$ cat src/rtl/vga_timing_sequencer.sv
// vga_timing_sequencer: raster sequencer for the 800x600@72 display path.
//   Tracks (h,v) with horizontal/vertical phase FSMs and emits sync, display
//   enable, raster position and a render window with window-local coordinates.
// Latency: every output is registered and describes the position the counters
//   held on the emitting edge, so outputs lag the counters by one edge.
// Stall: on edges with run=0 the counters and position outputs hold, while the
//   qualifiers (de, win_active, line_start, frame_start) drop to 0, so no
//   pixel is ever emitted twice or skipped.
// Ports:
//   clk, reset (async, active-high), run (advance enable)
//   hsync, vsync, de             - sync and visible-area enable
//   x, y                         - raster position of the emitted pixel
//   win_active, win_x, win_y     - render window flag and local coordinates
//   line_start, frame_start      - one-cycle strobes at x=0 / (0,0)
//   frame_cnt                    - completed frames, modulo 2^16
module vga_timing_sequencer #(
  parameter int   H_ACTIVE = 800,
  parameter int   H_FP     = 56,
  parameter int   H_SYNC   = 120,
  parameter int   H_BP     = 64,
  parameter int   V_ACTIVE = 600,
  parameter int   V_FP     = 37,
  parameter int   V_SYNC   = 6,
  parameter int   V_BP     = 23,
  parameter logic SYNC_POL = 1'b1,
  parameter int   WIN_X0   = 144,
  parameter int   WIN_Y0   = 172,
  parameter int   WIN_W    = 512,
  parameter int   WIN_H    = 256
) (
  input  logic        clk,
  input  logic        reset,
  input  logic        run,
  output logic        hsync,
  output logic        vsync,
  output logic        de,
  output logic [10:0] x,
  output logic [9:0]  y,
  output logic        win_active,
  output logic [8:0]  win_x,
  output logic [7:0]  win_y,
  output logic        line_start,
  output logic        frame_start,
  output logic [15:0] frame_cnt
);

  localparam int H_TOTAL = H_ACTIVE + H_FP + H_SYNC + H_BP;
  localparam int V_TOTAL = V_ACTIVE + V_FP + V_SYNC + V_BP;

  // Last count of each phase; the phase changes as the counter leaves it.
  localparam logic [10:0] H_ACT_END  = 11'(H_ACTIVE - 1);
  localparam logic [10:0] H_FP_END   = 11'(H_ACTIVE + H_FP - 1);
  localparam logic [10:0] H_SYNC_END = 11'(H_ACTIVE + H_FP + H_SYNC - 1);
  localparam logic [10:0] H_LAST     = 11'(H_TOTAL - 1);
  localparam logic [9:0]  V_ACT_END  = 10'(V_ACTIVE - 1);
  localparam logic [9:0]  V_FP_END   = 10'(V_ACTIVE + V_FP - 1);
  localparam logic [9:0]  V_SYNC_END = 10'(V_ACTIVE + V_FP + V_SYNC - 1);
  localparam logic [9:0]  V_LAST     = 10'(V_TOTAL - 1);

  localparam logic [10:0] WX_LO = 11'(WIN_X0);
  localparam logic [10:0] WX_HI = 11'(WIN_X0 + WIN_W);
  localparam logic [9:0]  WY_LO = 10'(WIN_Y0);
  localparam logic [9:0]  WY_HI = 10'(WIN_Y0 + WIN_H);

  typedef enum logic [1:0] {
    PH_ACTIVE,
    PH_FP,
    PH_SYNC,
    PH_BP
  } phase_t;

  // Raster state
  logic [10:0] h_q, h_d;
  logic [9:0]  v_q, v_d;
  phase_t      h_ph_q, h_ph_d;
  phase_t      v_ph_q, v_ph_d;
  logic [15:0] wrap_cnt_q, wrap_cnt_d;

  // Output registers
  logic        hsync_q, hsync_d;
  logic        vsync_q, vsync_d;
  logic        de_q, de_d;
  logic [10:0] x_q, x_d;
  logic [9:0]  y_q, y_d;
  logic        win_active_q, win_active_d;
  logic [8:0]  win_x_q, win_x_d;
  logic [7:0]  win_y_q, win_y_d;
  logic        line_start_q, line_start_d;
  logic        frame_start_q, frame_start_d;
  logic [15:0] frame_cnt_q, frame_cnt_d;

  logic h_wrap;
  logic frame_wrap;
  logic in_win;

  always_comb begin
    h_d        = h_q;
    v_d        = v_q;
    h_ph_d     = h_ph_q;
    v_ph_d     = v_ph_q;
    wrap_cnt_d = wrap_cnt_q;

    h_wrap     = (h_q == H_LAST);
    frame_wrap = h_wrap && (v_q == V_LAST);

    if (run) begin
      if (h_wrap) begin
        h_d    = '0;
        h_ph_d = PH_ACTIVE;
      end else begin
        h_d = h_q + 11'd1;
        if (h_q == H_ACT_END)       h_ph_d = PH_FP;
        else if (h_q == H_FP_END)   h_ph_d = PH_SYNC;
        else if (h_q == H_SYNC_END) h_ph_d = PH_BP;
      end

      if (h_wrap) begin
        if (v_q == V_LAST) begin
          v_d    = '0;
          v_ph_d = PH_ACTIVE;
        end else begin
          v_d = v_q + 10'd1;
          if (v_q == V_ACT_END)       v_ph_d = PH_FP;
          else if (v_q == V_FP_END)   v_ph_d = PH_SYNC;
          else if (v_q == V_SYNC_END) v_ph_d = PH_BP;
        end
      end

      if (frame_wrap) wrap_cnt_d = wrap_cnt_q + 16'd1;
    end
  end

  assign in_win = (h_q >= WX_LO) && (h_q < WX_HI) && (v_q >= WY_LO) && (v_q < WY_HI);

  always_comb begin
    // Position-type outputs hold across a stall; qualifiers drop to 0.
    hsync_d       = hsync_q;
    vsync_d       = vsync_q;
    x_d           = x_q;
    y_d           = y_q;
    win_x_d       = win_x_q;
    win_y_d       = win_y_q;
    frame_cnt_d   = frame_cnt_q;
    de_d          = 1'b0;
    win_active_d  = 1'b0;
    line_start_d  = 1'b0;
    frame_start_d = 1'b0;

    if (run) begin
      hsync_d       = (h_ph_q == PH_SYNC) ? SYNC_POL : ~SYNC_POL;
      vsync_d       = (v_ph_q == PH_SYNC) ? SYNC_POL : ~SYNC_POL;
      de_d          = (h_ph_q == PH_ACTIVE) && (v_ph_q == PH_ACTIVE);
      x_d           = h_q;
      y_d           = v_q;
      win_active_d  = in_win;
      win_x_d       = in_win ? 9'(h_q - WX_LO) : '0;
      win_y_d       = in_win ? 8'(v_q - WY_LO) : '0;
      line_start_d  = (h_q == '0);
      frame_start_d = (h_q == '0) && (v_q == '0);
      // The internal wrap count bumps on the edge that emits the last pixel;
      // loading it here makes frame_cnt step together with the emitted (0,0),
      // keeping it aligned with every other output.
      frame_cnt_d   = wrap_cnt_q;
    end
  end

  always_ff @(posedge clk or posedge reset) begin
    if (reset) begin
      h_q           <= '0;
      v_q           <= '0;
      h_ph_q        <= PH_ACTIVE;
      v_ph_q        <= PH_ACTIVE;
      wrap_cnt_q    <= '0;
      hsync_q       <= ~SYNC_POL;
      vsync_q       <= ~SYNC_POL;
      de_q          <= 1'b0;
      x_q           <= '0;
      y_q           <= '0;
      win_active_q  <= 1'b0;
      win_x_q       <= '0;
      win_y_q       <= '0;
      line_start_q  <= 1'b0;
      frame_start_q <= 1'b0;
      frame_cnt_q   <= '0;
    end else begin
      h_q           <= h_d;
      v_q           <= v_d;
      h_ph_q        <= h_ph_d;
      v_ph_q        <= v_ph_d;
      wrap_cnt_q    <= wrap_cnt_d;
      hsync_q       <= hsync_d;
      vsync_q       <= vsync_d;
      de_q          <= de_d;
      x_q           <= x_d;
      y_q           <= y_d;
      win_active_q  <= win_active_d;
      win_x_q       <= win_x_d;
      win_y_q       <= win_y_d;
      line_start_q  <= line_start_d;
      frame_start_q <= frame_start_d;
      frame_cnt_q   <= frame_cnt_d;
    end
  end

  assign hsync       = hsync_q;
  assign vsync       = vsync_q;
  assign de          = de_q;
  assign x           = x_q;
  assign y           = y_q;
  assign win_active  = win_active_q;
  assign win_x       = win_x_q;
  assign win_y       = win_y_q;
  assign line_start  = line_start_q;
  assign frame_start = frame_start_q;
  assign frame_cnt   = frame_cnt_q;

endmodule

$ cat config.mk
export PLATFORM = ihp-sg13g2
export DESIGN_NAME = vga_timing_sequencer
export DESIGN_NICKNAME = d
export VERILOG_FILES = /design/src/rtl/vga_timing_sequencer.sv
export SDC_FILE = /design/constraint.sdc
export NUM_CORES = 1
export LEC_CHECK = 0
export BUFFER_PORTS_ARGS = -buffer_cell sg13g2_buf_1
export CAP_MARGIN = 30
export CORE_MARGIN = 22
export CORE_UTILIZATION = 40
export CTS_BUF_LIST = sg13g2_buf_8
export DETAILED_ROUTE_END_ITERATION = 8
export HOLD_SLACK_MARGIN = 0.02
export SLEW_MARGIN = 20
export SYNTH_ARGS = -nofsm -noshare
export SYNTH_HDL_FRONTEND = slang
export SYNTH_SLANG_ARGS = --single-unit
$ cat constraint.sdc
create_clock -name clk -period 5.3 [get_ports clk]
set_clock_uncertainty 0.15 [all_clocks]
set_input_delay 0.265 -clock clk [delete_from_list [all_inputs] [get_ports clk]]
set_output_delay 0.265 -clock clk [all_outputs]
set_load 0.02 [all_outputs]
After elaboration in Yosys (flattened, before gate mapping)
Cells that the tools add are included.

Bits in registers: 101. Bits of input ports: 3. Output and inout bits: 60. Word-level logic and storage cells: 69.

Add/sub/neg operators: 5. Order comparisons: 4. Equal/unequal tests: 10. Muxes and demuxes: 18. Reduce and logical (&&, ||, !) cells: 16.

Operators with widths (number): $eq A10 B10 Y1 const B (4); $eq A11 B10 Y1 const B (3); $add A16 B1 Y16 const B (1); $mux W2 (8); $add A11 B1 Y11 const B (1); $eq A11 B11 Y1 const B (1); $ge A11 B8 Y1 const B (1); $logic_not A11 Y1 (1); $lt A11 B10 Y1 const B (1); $mux W11 (1); $add A10 B1 Y10 const B (1); $ge A10 B8 Y1 const B (1); $logic_not A10 Y1 (1); $lt A10 B9 Y1 const B (1); $mux W10 (1); $mux W9 (1); $sub A9 B8 Y9 const B (1); $mux W8 (1); $reduce_bool A4 Y1 (2); $sub A8 B8 Y8 const B (1); $logic_and A1 B1 Y1 (6); $mux W1 (6); $reduce_and A2 Y1 (3); $eq A2 B2 Y1 const B (2); other kinds (2) (3).

Logic depth before layout (Yosys ltp)
Gate-level depths: netlist (run 1).

Depth in word-level cells: 5. Depth in mapped cells: 9. Mapped depth without buffers: 7.

Worst setup path after synthesis (run 1)
No wires, ideal clock.

Path type: input-to-reg. Start: in run. End: reg wrap_cnt_q[8]. Library setup time: 0.124 ns. Data arrival time: 1.302 ns. Required time: 5.026 ns. Path slack: 3.725 ns. Stages: 8. Buffers on the path: 2. Cell sequence: buf_2 -> and4_1 -> nand2_1 -> nor2_1 -> and4_1 -> buf_2 -> and4_1 -> xor2_1.

Word-level cells in the longest chain between the ends: 1.

Ends and longest elaborated chain: start, declared (RTL line 33) `input logic run,`; $reduce_and A2 Y1 (no line); end signal, assigned (RTL line 190) `wrap_cnt_q <= wrap_cnt_d;`; end, declared (RTL line 77) `logic [15:0] wrap_cnt_q, wrap_cnt_d;`.

Every way passes these cells. A chain may end at the register's enable or synchronous reset.

Worst setup path after layout (run 1)
Start: reg v_q[2]. End: reg wrap_cnt_q[8].

Word-level cells in the longest chain between the ends: 3.

Ends and longest elaborated chain: start, declared (RTL line 74) `logic [9:0] v_q, v_d;`; start signal, assigned (RTL line 187) `v_q <= v_d;`; $eq A10 B10 Y1 (RTL line 104) `frame_wrap = h_wrap && (v_q == V_LAST);`; $logic_and A1 B1 Y1 (RTL line 104); $reduce_and A2 Y1 (no line).

Every way passes these cells.

==> impl_metrics.env, run 1 <==
export IMPL_outcome="finished with violations"
export IMPL_violations="max-fanout violations"
export IMPL_numClockSinks=101
export IMPL_cts_max_level=4
export IMPL_grt_overflow=0
export IMPL_postCtsSetupBuffers=0
export IMPL_syn_area_um2=8110
export IMPL_wl_metal4_um=288
export IMPL_cp_max_fo=6
export IMPL_cts_root_buf="buf_8"
export IMPL_wl_metal2_um=6790
export IMPL_finalHoldViolCount=0
export IMPL_vdd_ir_drop_worst_mv=1.34
export IMPL_finalSetupTns_ps=0
export IMPL_crit_chain="buf_1 -> nor2_2 -> nand4_1 -> nor2_1 -> and4_1 -> and4_1 -> xor2_1"
export IMPL_port_buffers=62
export IMPL_post_route_min_period_ps=1940
export IMPL_area_growth_pct=11.7
export IMPL_final_util=0.456
export IMPL_io_pins=63
export IMPL_start_kind="flop"
export IMPL_slowest_delay_ps=340
export IMPL_drv_cap=0
export IMPL_synth_avg_cell_area_um2=21.4
export IMPL_start_util=0.408
export IMPL_final_antenna_net_count=0
export IMPL_vias_per_cell=6.26
export IMPL_p_seq_frac=0.670
export IMPL_switchingPower_w=0.000290
export IMPL_grt_max_degree=17
export IMPL_power_density_nw_per_um2=186
export IMPL_post_synth_top_count_cell="dfrbpq_1"
export IMPL_end_kind="flop"
export IMPL_post_route_period_util=0.366
export IMPL_antenna_found_initial=0
export IMPL_finalWeightedCongestion=0.499
export IMPL_first_iter_violations=73
export IMPL_r2r_end="wrap_cnt_q[8]"
export IMPL_rr_startpoint="v_q[2]"
export IMPL_cts_buffers_inserted=17
export IMPL_clk_pin_slew_ps=30
export IMPL_required_ps=5260
export IMPL_drive_gt1_frac=0.0434
export IMPL_num_vias=3029
export IMPL_core_area_um2=19900
export IMPL_drc=0
export IMPL_route_metal3_wl_um=6560
export IMPL_cts_tree="done"
export IMPL_dieArea_um2=34700
export IMPL_yosysWarnings=1
export IMPL_finalMaxSlewViolations=0
export IMPL_crit_type="flop to flop"
export IMPL_dpl_cell_area_um2=8590
export IMPL_path_common_cell="and4_1"
export IMPL_top_layer="Metal4"
export IMPL_antenna_cells=0
export IMPL_clk_path_buf_depth=2
export IMPL_worst_pin_slew_ps=462
export IMPL_hold_path_class="input pin to async pin"
export IMPL_synth_nets=381
export IMPL_synth_common_cells="dfrbpq_1 (101), mux2_1 (37), xnor2_1 (28)"
export IMPL_drv_fanout=1
export IMPL_combPwrFrac=0.077
export IMPL_grt_pass1_wl_um=21600
export IMPL_fp_dieW_um=186
export IMPL_reg2reg_slack_ps=3360
export IMPL_cp_slowest_cell="nor2_1"
export IMPL_rsz0062_at_grt="no"
export IMPL_yosysSeqAreaShare=0.610
export IMPL_drt_wl_total_um=13600
export IMPL_power_frac_clock=0.253
export IMPL_die_h_um=186
export IMPL_arrival_ps=1900
export IMPL_netSwitchingFraction=0.173
export IMPL_grtUsageTotal=0.0553
export IMPL_synthCells=378
export IMPL_clock_latency_ps=240
export IMPL_setup_viol=0
export IMPL_tapCellCount=0
export IMPL_netlist_top_cells_area="dfrbpq_1 (61%), mux2_1 (8.3%), xnor2_1 (5.0%)"
export IMPL_post_cts_resized=0
export IMPL_max_freq_mhz=515
export IMPL_fin_area_um2=9060
export IMPL_fin_nets=478
export IMPL_post_synth_top_area_cell="dfrbpq_1"
export IMPL_dr_pass1_iters=4
export IMPL_rows=37
export IMPL_ys_seq_elements=101
export IMPL_grt_pass1_vias=3247
export IMPL_wl_per_cell_um=28.2
export IMPL_r2r_cells=7
export IMPL_synth_cell_types=29
export IMPL_ctsHoldBuffers=0
export IMPL_maxSlewHeadroom=0.816
export IMPL_intPower_w=0.00139
export IMPL_place_hpwl_um=10500
export IMPL_synth_top_cell_area_share=0.610
export IMPL_synth_main_ff_cell="dfrbpq_1"
export IMPL_p_leak_nw=716
==> placed cells by master (no fill, tap or decap) <==
cell,count
nand2_1,21
mux2_1,37
buf_8,17
or4_1,1
xor2_1,12
nor4_2,1
nor3_1,8
nor2_1,9
and3_1,3
nand4_1,12
o21ai_1,27
inv_1,25
nand2b_1,20
a21o_1,7
nor2_2,1
nor3_2,2
nor4_1,3
or3_1,1
buf_1,98
and2_1,10
a21oi_1,7
nand3b_1,3
xnor2_1,28
and4_1,8
dfrbpq_1,101
nor2b_1,6
nand3_1,16
==> through the flow <==
stage	hold slack (ps)	total power, W	cells	setup WS [ps]
after floorplan	101	0.00124	378	2940
after global placement	123	0.00127	456	3390
after detailed placement	124	0.00127	456	3340
after CTS	122	0.00169	484	3370
after global routing	135	0.00173	484	3210
final	119	0.00168	484	3360
==> area by class of cell <==
cell class / instances / area, um^2
clock buffer: 17 / 401
clock inverter: 11 / 59.9
fill: 1159 / 10800
inverter: 14 / 76.2
multi-input combinational: 243 / 2860
sequential: 101 / 4950
timing repair buffer: 98 / 711
==> routing by layer <==
| layer | GRT usage | vias to the layer above |
|---|---|---|
| Metal5 | 0 | - |
| Metal2 | 0.132 | 1394 |
| Metal4 | 0 | 0 |
| Metal3 | 0.0937 | 53 |
| Metal1 | - | 1582 |
==> worst max-delay path by stage <==
| stage | from | endpoint | slack, ps | cells after the start |
|---|---|---|---|---|
| floorplan | reset | de | 2940 | 1 |
| detailed placement | reset | win_y[6] | 3340 | 7 |
| global placement | reset | win_y[0] | 3390 | 7 |
| CTS | h_q[4] | wrap_cnt_q[14] | 3370 | 7 |
| global route | v_q[2] | wrap_cnt_q[8] | 3210 | 7 |
| finish | v_q[2] | wrap_cnt_q[8] | 3360 | 7 |
==> worst max-delay path: cells and delay by family (launching register included) <==
kind | cells | cell delay (ps)
and+or+nand+nor | 5 | 1210
DFF | 1 | 210
buffers and inverters | 1 | 150
xor gates and xnor gates | 1 | 100
==> sequential cells by signal (all words and copies together), names as in the netlist, 2 cells and up <==
signal / count
frame_cnt: 16
wrap_cnt_q: 16
h_q: 11
x: 11
v_q: 10
y: 10
win_x: 9
win_y: 8
h_ph_q: 2
v_ph_q: 2
==> power groups by stage <==
stage	sequential [W]	combinational [W]	clock [W]
floorplan	0.00114	0.0000938	0
global placement	0.00114	0.000131	0
detailed placement	0.00114	0.000130	0
CTS	0.00113	0.000131	0.000435
global route	0.00113	0.000142	0.000461
finish	0.00113	0.000129	0.000426
==> kinds of logic (layout without fill, tap and decap cells) <==
family	after synthesis	count (layout)	share of synthesized area
simple gates	125	125	0.149
flops	101	101	0.610
compound gates	41	41	0.0490
xor+xnor	40	40	0.0716
mux	37	37	0.0828
buf+inv	34	140	0.0369
(Power assumes the default switching activity.)
==> inputs of run 2 (changes only) <==
Clock period 5.3 ns to 1.6 ns, I/O delays scaled along.
==> run 2 against run 1 <==
The flow still finishes with violations (max-fanout violations). Clock-buffer cell count stayed put. Non-clock buffer count is 32 higher. Total power grew to 3.3 times the previous value. Combinational power grew to 4.1 times the previous value. Sequential share of layout area is 1.7 points lower. Maximum frequency is 26% higher. Critical path depth stayed put. Clock power grew to 3.3 times the previous value. Core utilization is 1.4 points higher. Worst hold slack worse by 37 ps. Setup slack worse by 3300 ps. Global-route usage is 0.23 points higher.
==> impl_metrics.env, run 2 (synthesized netlist as in run 1, its figures left out) <==
export IMPL_outcome="finished with violations"
export IMPL_violations="max-fanout violations"
export IMPL_crit_chain="nor2_2 -> nand4_1 -> buf_2 -> nor2_1 -> and4_1 -> and4_1 -> xor2_1"
export IMPL_grt_max_degree=17
export IMPL_rows=37
export IMPL_end_kind="flop"
export IMPL_antenna_found_initial=0
export IMPL_area_growth_pct=15.2
export IMPL_tapCellCount=0
export IMPL_layout_commonest_cell="buf_1"
export IMPL_cts_max_level=4
export IMPL_grt_pass1_vias=3416
export IMPL_finalWeightedCongestion=0.499
export IMPL_final_cell_mix="buf_1 (121), dfrbpq_1 (101), mux2_1 (37)"
export IMPL_p_leak_nw=704
export IMPL_fin_area_um2=9340
export IMPL_slowest_delay_ps=280
export IMPL_finalMaxSlewViolations=0
export IMPL_core_area_um2=19900
export IMPL_hold_path_class="input pin to flop"
export IMPL_place_hpwl_um=11100
export IMPL_start_kind="flop"
export IMPL_arrival_ps=1510
export IMPL_wl_metal4_um=247
export IMPL_drv_fanout=1
export IMPL_cp_max_fo=6
export IMPL_num_vias=3125
export IMPL_dieArea_um2=34700
export IMPL_power_density_nw_per_um2=602
export IMPL_crit_type="flop to flop"
export IMPL_vdd_ir_drop_worst_mv=6.90
export IMPL_clock_latency_ps=240
export IMPL_drt_wl_total_um=14200
export IMPL_required_ps=1560
export IMPL_antenna_cells=0
export IMPL_wl_per_cell_um=27.6
export IMPL_post_route_period_util=0.965
export IMPL_wl_metal2_um=7010
export IMPL_numClockSinks=101
export IMPL_cts_tree="done"
export IMPL_post_route_min_period_ps=1540
export IMPL_io_pins=63
export IMPL_cp_slowest_cell="and4_1"
export IMPL_fin_nets=510
export IMPL_dr_pass1_iters=4
export IMPL_final_antenna_net_count=0
export IMPL_grt_overflow=0
export IMPL_route_metal3_wl_um=6960
export IMPL_dp_cells=481
export IMPL_drv_cap=0
export IMPL_grt_pass1_wl_um=22500
export IMPL_final_cells=516
export IMPL_drive_gt1_frac=0.0562
export IMPL_finalHoldViolCount=0
export IMPL_path_common_cell="and4_1"
export IMPL_die_h_um=186
export IMPL_grtUsageTotal=0.0577
export IMPL_dpl_cell_area_um2=8790
export IMPL_port_buffers=62
export IMPL_clk_path_buf_depth=2
export IMPL_max_freq_mhz=648
export IMPL_maxSlewHeadroom=0.905
export IMPL_first_iter_violations=128
export IMPL_vias_per_cell=6.06
export IMPL_cts_root_buf="buf_8"
export IMPL_drc=0
export IMPL_worst_pin_slew_ps=238
export IMPL_finalPower_w=0.00562
export IMPL_start_util=0.408
export IMPL_clk_pin_slew_ps=30
export IMPL_cts_buffers_inserted=17
export IMPL_fp_dieW_um=186
export IMPL_setup_viol=0
run 2: critical path: cells and delay by family, from the launching register on:
family	cells	cell delay, ps
buffers and inverters	1	120
xor gates and xnor gates	1	100
DFF	1	220
and+or+nand+nor	5	820
run 2: stage by stage:
stage | hold slack, ps | setup WS (ps) | TNS [ps] | util
global placement | 126 | 89.0 | 0 | 0.442
floorplan | 101 | 92.6 | 0 | -
finish | 82.5 | 55.8 | 0 | 0.470
CTS | 74.9 | 13.7 | 0 | 0.468
detailed placement | 123 | 27.7 | 0 | 0.442
global route | 91.5 | -37.6 | -61.1 | 0.470
run 2: final timing paths:
check / to / slack [ps] / startpoint / depth (start not counted)
worst max-delay path: wrap_cnt_q[12] / 60 / v_q[2] / 7
worst min-delay path: vsync / 80 / run / 4
worst max register to register: wrap_cnt_q[12] / 60 / v_q[2] / 7
worst min register to register: wrap_cnt_q[15] / 130 / wrap_cnt_q[15] / 1
max in group asynchronous: y[6] / 420 / reset / 5
min in group asynchronous: y[1] / 330 / reset / 3
run 2: layout make-up:
type | instances | area (um^2)
inverter | 14 | 79.8
sequential | 101 | 4950
multi-input combinational | 243 | 2860
fill | 1145 | 10500
timing repair buffer | 130 | 992
clock inverter | 11 | 59.9
clock buffer | 17 | 401
run 2: what timing repair did:
item / 4_1_cts / 5_1_grt
gates resized for setup: 0 / 1
setup buffers: 0 / 4
hold buffers: 3 / 0
setup endpoints to repair: 0 / 13
hold endpoints to repair: 3 / 0
run 2: where the power goes:
part	internal, W	switching (W)
logic	0.000217	0.000306
clock network	0.000795	0.000616
registers	0.00362	0.0000628
run 2: layer usage:
layer,up-vias,track usage,share of wire
Metal3,51,0.101,0.49
Metal5,-,0,0
Metal1,1641,-,-
Metal4,0,0.000264,0.017
Metal2,1433,0.133,0.49
==> inputs of run 3 (changes only) <==
Settings changed: CELL_PAD_IN_SITES_DETAIL_PLACEMENT set to 0, CELL_PAD_IN_SITES_GLOBAL_PLACEMENT set to 1, GPL_TIMING_DRIVEN set to 0, PLACE_DENSITY_LB_ADDON set to 0.1.
==> run 3 against run 2 <==
The flow still finishes with violations (max-fanout violations). Sequential cell count did not move. Sequential power barely moved. Maximum frequency fell by 1.3%. Critical path depth rose by 3. First-iteration DRC count fell by 24%. Largest cell class unchanged. Critical endpoint is now wrap_cnt_q[8]. Setup slack got worse by 20 ps. Total power rose by 1.0%. Final area rose by 5.1%. Worst hold slack got worse by 15 ps.
==> impl_metrics.env, run 3 (synthesized netlist as in run 1, its figures left out) <==
export IMPL_outcome="finished with violations"
export IMPL_violations="max-fanout violations"
export IMPL_final_cell_mix="buf_1 (123), dfrbpq_1 (96), mux2_1 (37)"
export IMPL_drv_fanout=1
export IMPL_vdd_ir_drop_worst_mv=3.95
export IMPL_power_density_nw_per_um2=578
export IMPL_netSwitchingFraction=0.177
export IMPL_post_route_period_util=0.978
export IMPL_slowest_delay_ps=190
export IMPL_antenna_found_initial=0
export IMPL_end_kind="flop"
export IMPL_final_antenna_net_count=0
export IMPL_cp_max_fo=5
export IMPL_path_depth=10
export IMPL_port_buffers=61
export IMPL_cp_slowest_cell="and4_1"
export IMPL_rows=37
export IMPL_vias_per_cell=6.01
export IMPL_first_iter_violations=97
export IMPL_wl_per_cell_um=29.1
export IMPL_grt_max_degree=17
export IMPL_cts_tree="done"
export IMPL_start_util=0.408
export IMPL_metal3_usage=0.102
export IMPL_fin_nets=525
export IMPL_num_vias=3192
export IMPL_cts_buffers_inserted=17
export IMPL_crit_type="flop to flop"
export IMPL_clk_path_buf_depth=2
export IMPL_power_frac_clock=0.250
export IMPL_final_util=0.494
export IMPL_crit_chain="buf_8 -> buf_16 -> nor3_2 -> nand3_1 -> buf_4 -> nor2_2 -> and4_1 -> buf_8 -> and4_1 -> xor2_1"
export IMPL_numClockSinks=101
export IMPL_grt_overflow=0
export IMPL_ctsHoldBuffers=0
export IMPL_grt_use_metal4=0.000527
export IMPL_fillers=1140
export IMPL_post_route_min_period_ps=1560
export IMPL_r2r_cells=10
export IMPL_max_freq_mhz=639
export IMPL_grtUsageTotal=0.0633
export IMPL_worst_pin_slew_ps=306
export IMPL_tapCellCount=0
export IMPL_drt_wl_total_um=15400
export IMPL_hold_ws_ps=67.4
export IMPL_drive_gt1_frac=0.115
export IMPL_grt_pass1_vias=3478
export IMPL_finalWeightedCongestion=0.485
export IMPL_cts_max_level=4
export IMPL_io_pins=63
export IMPL_area_growth_pct=21.1
export IMPL_metal2_usage=0.158
export IMPL_drc=0
export IMPL_p_seq_frac=0.654
export IMPL_core_area_um2=19900
export IMPL_antenna_cells=0
export IMPL_clk_pin_slew_ps=30
export IMPL_required_ps=1550
export IMPL_crit_buf_inv=4
export IMPL_start_kind="flop"
export IMPL_setup_viol=0
export IMPL_intPower_w=0.00467
export IMPL_p_leak_nw=683
export IMPL_grt_pass1_wl_um=24100
export IMPL_crit_family="simple AND/OR/NAND/NOR gates"
export IMPL_fp_dieW_um=186
export IMPL_hold_path_class="input pin to flop"
export IMPL_maxSlewHeadroom=0.878
export IMPL_place_hpwl_um=11600
export IMPL_rsz0062_at_grt="yes"
export IMPL_dieArea_um2=34700
export IMPL_die_h_um=186
export IMPL_drv_cap=0
export IMPL_arrival_ps=1520
export IMPL_combPwrFrac=0.096
export IMPL_dr_pass1_iters=4
export IMPL_layout_commonest_cell="buf_1"
export IMPL_grt_most_used_layer="Metal2"
export IMPL_clock_latency_ps=230
export IMPL_cts_root_buf="buf_8"
export IMPL_switchingPower_w=0.00101
export IMPL_finalMaxSlewViolations=0
export IMPL_finalHoldViolCount=0
export IMPL_min_path_cells=3
==> run 3: worst paths after layout <==
kind	startpoint	to	slack [ps]
max	h_q[6]	wrap_cnt_q[8]	40
min	run	x[10]	70
max reg2reg	h_q[6]	wrap_cnt_q[8]	40
min reg2reg	h_ph_q[1]	de	130
max in group asynchronous	reset	v_q[5]	600
min in group asynchronous	reset	win_y[4]	120
==> run 3: cell type report <==
cell class	instances	area, um^2	area share
plain buffers	17	230	0.0235
clock buffers	17	401	0.0408
clock inverters	11	59.9	0.00610
inverters	14	79.8	0.00813
multi-input cells	243	2910	0.297
flip-flops and latches	101	4960	0.505
repair buffers	128	1180	0.120
==> run 3: metrics by stage <==
stage	setup WS, ps	instances	cell area (um^2)	total power, W	setup TNS [ps]
detailed placement	-423	474	8810	0.00426	-12150
global route	-32.0	531	9820	0.00589	-76.5
CTS	9.29	514	9500	0.00570	0
finish	35.9	531	9820	0.00568	0
floorplan	92.6	378	8110	0.00409	0
global placement	-245	439	8550	0.00423	-20430
==> run 3: routing by layer <==
layer	wire, um	share of wire
Metal4	119	0.0077
Metal2	8340	0.54
Metal3	6980	0.45
Metal5	0	0
==> run 3: repair_timing <==
action                                  4_1_cts  5_1_grt
endpoints found under the setup margin       46       24
hold endpoints to repair                      0        0
setup buffers                                12       20
pin swaps                                    11       17
gates resized for setup                      27       23
==> run 3: power groups by stage <==
stage          combinational, W  sequential [W]  clock (W)
5_1_grt                0.000605         0.00373    0.00155
2_1_floorplan          0.000311         0.00377          0
4_1_cts                0.000528         0.00371    0.00146
6_report               0.000543         0.00372    0.00142
3_5_place_dp           0.000513         0.00374          0
3_3_place_gp           0.000484         0.00375          0
==> run 3: worst min-delay path, cell delays in order <==
cell and delay (ps):
buf_2 60, buf_1 120, mux2_1 120
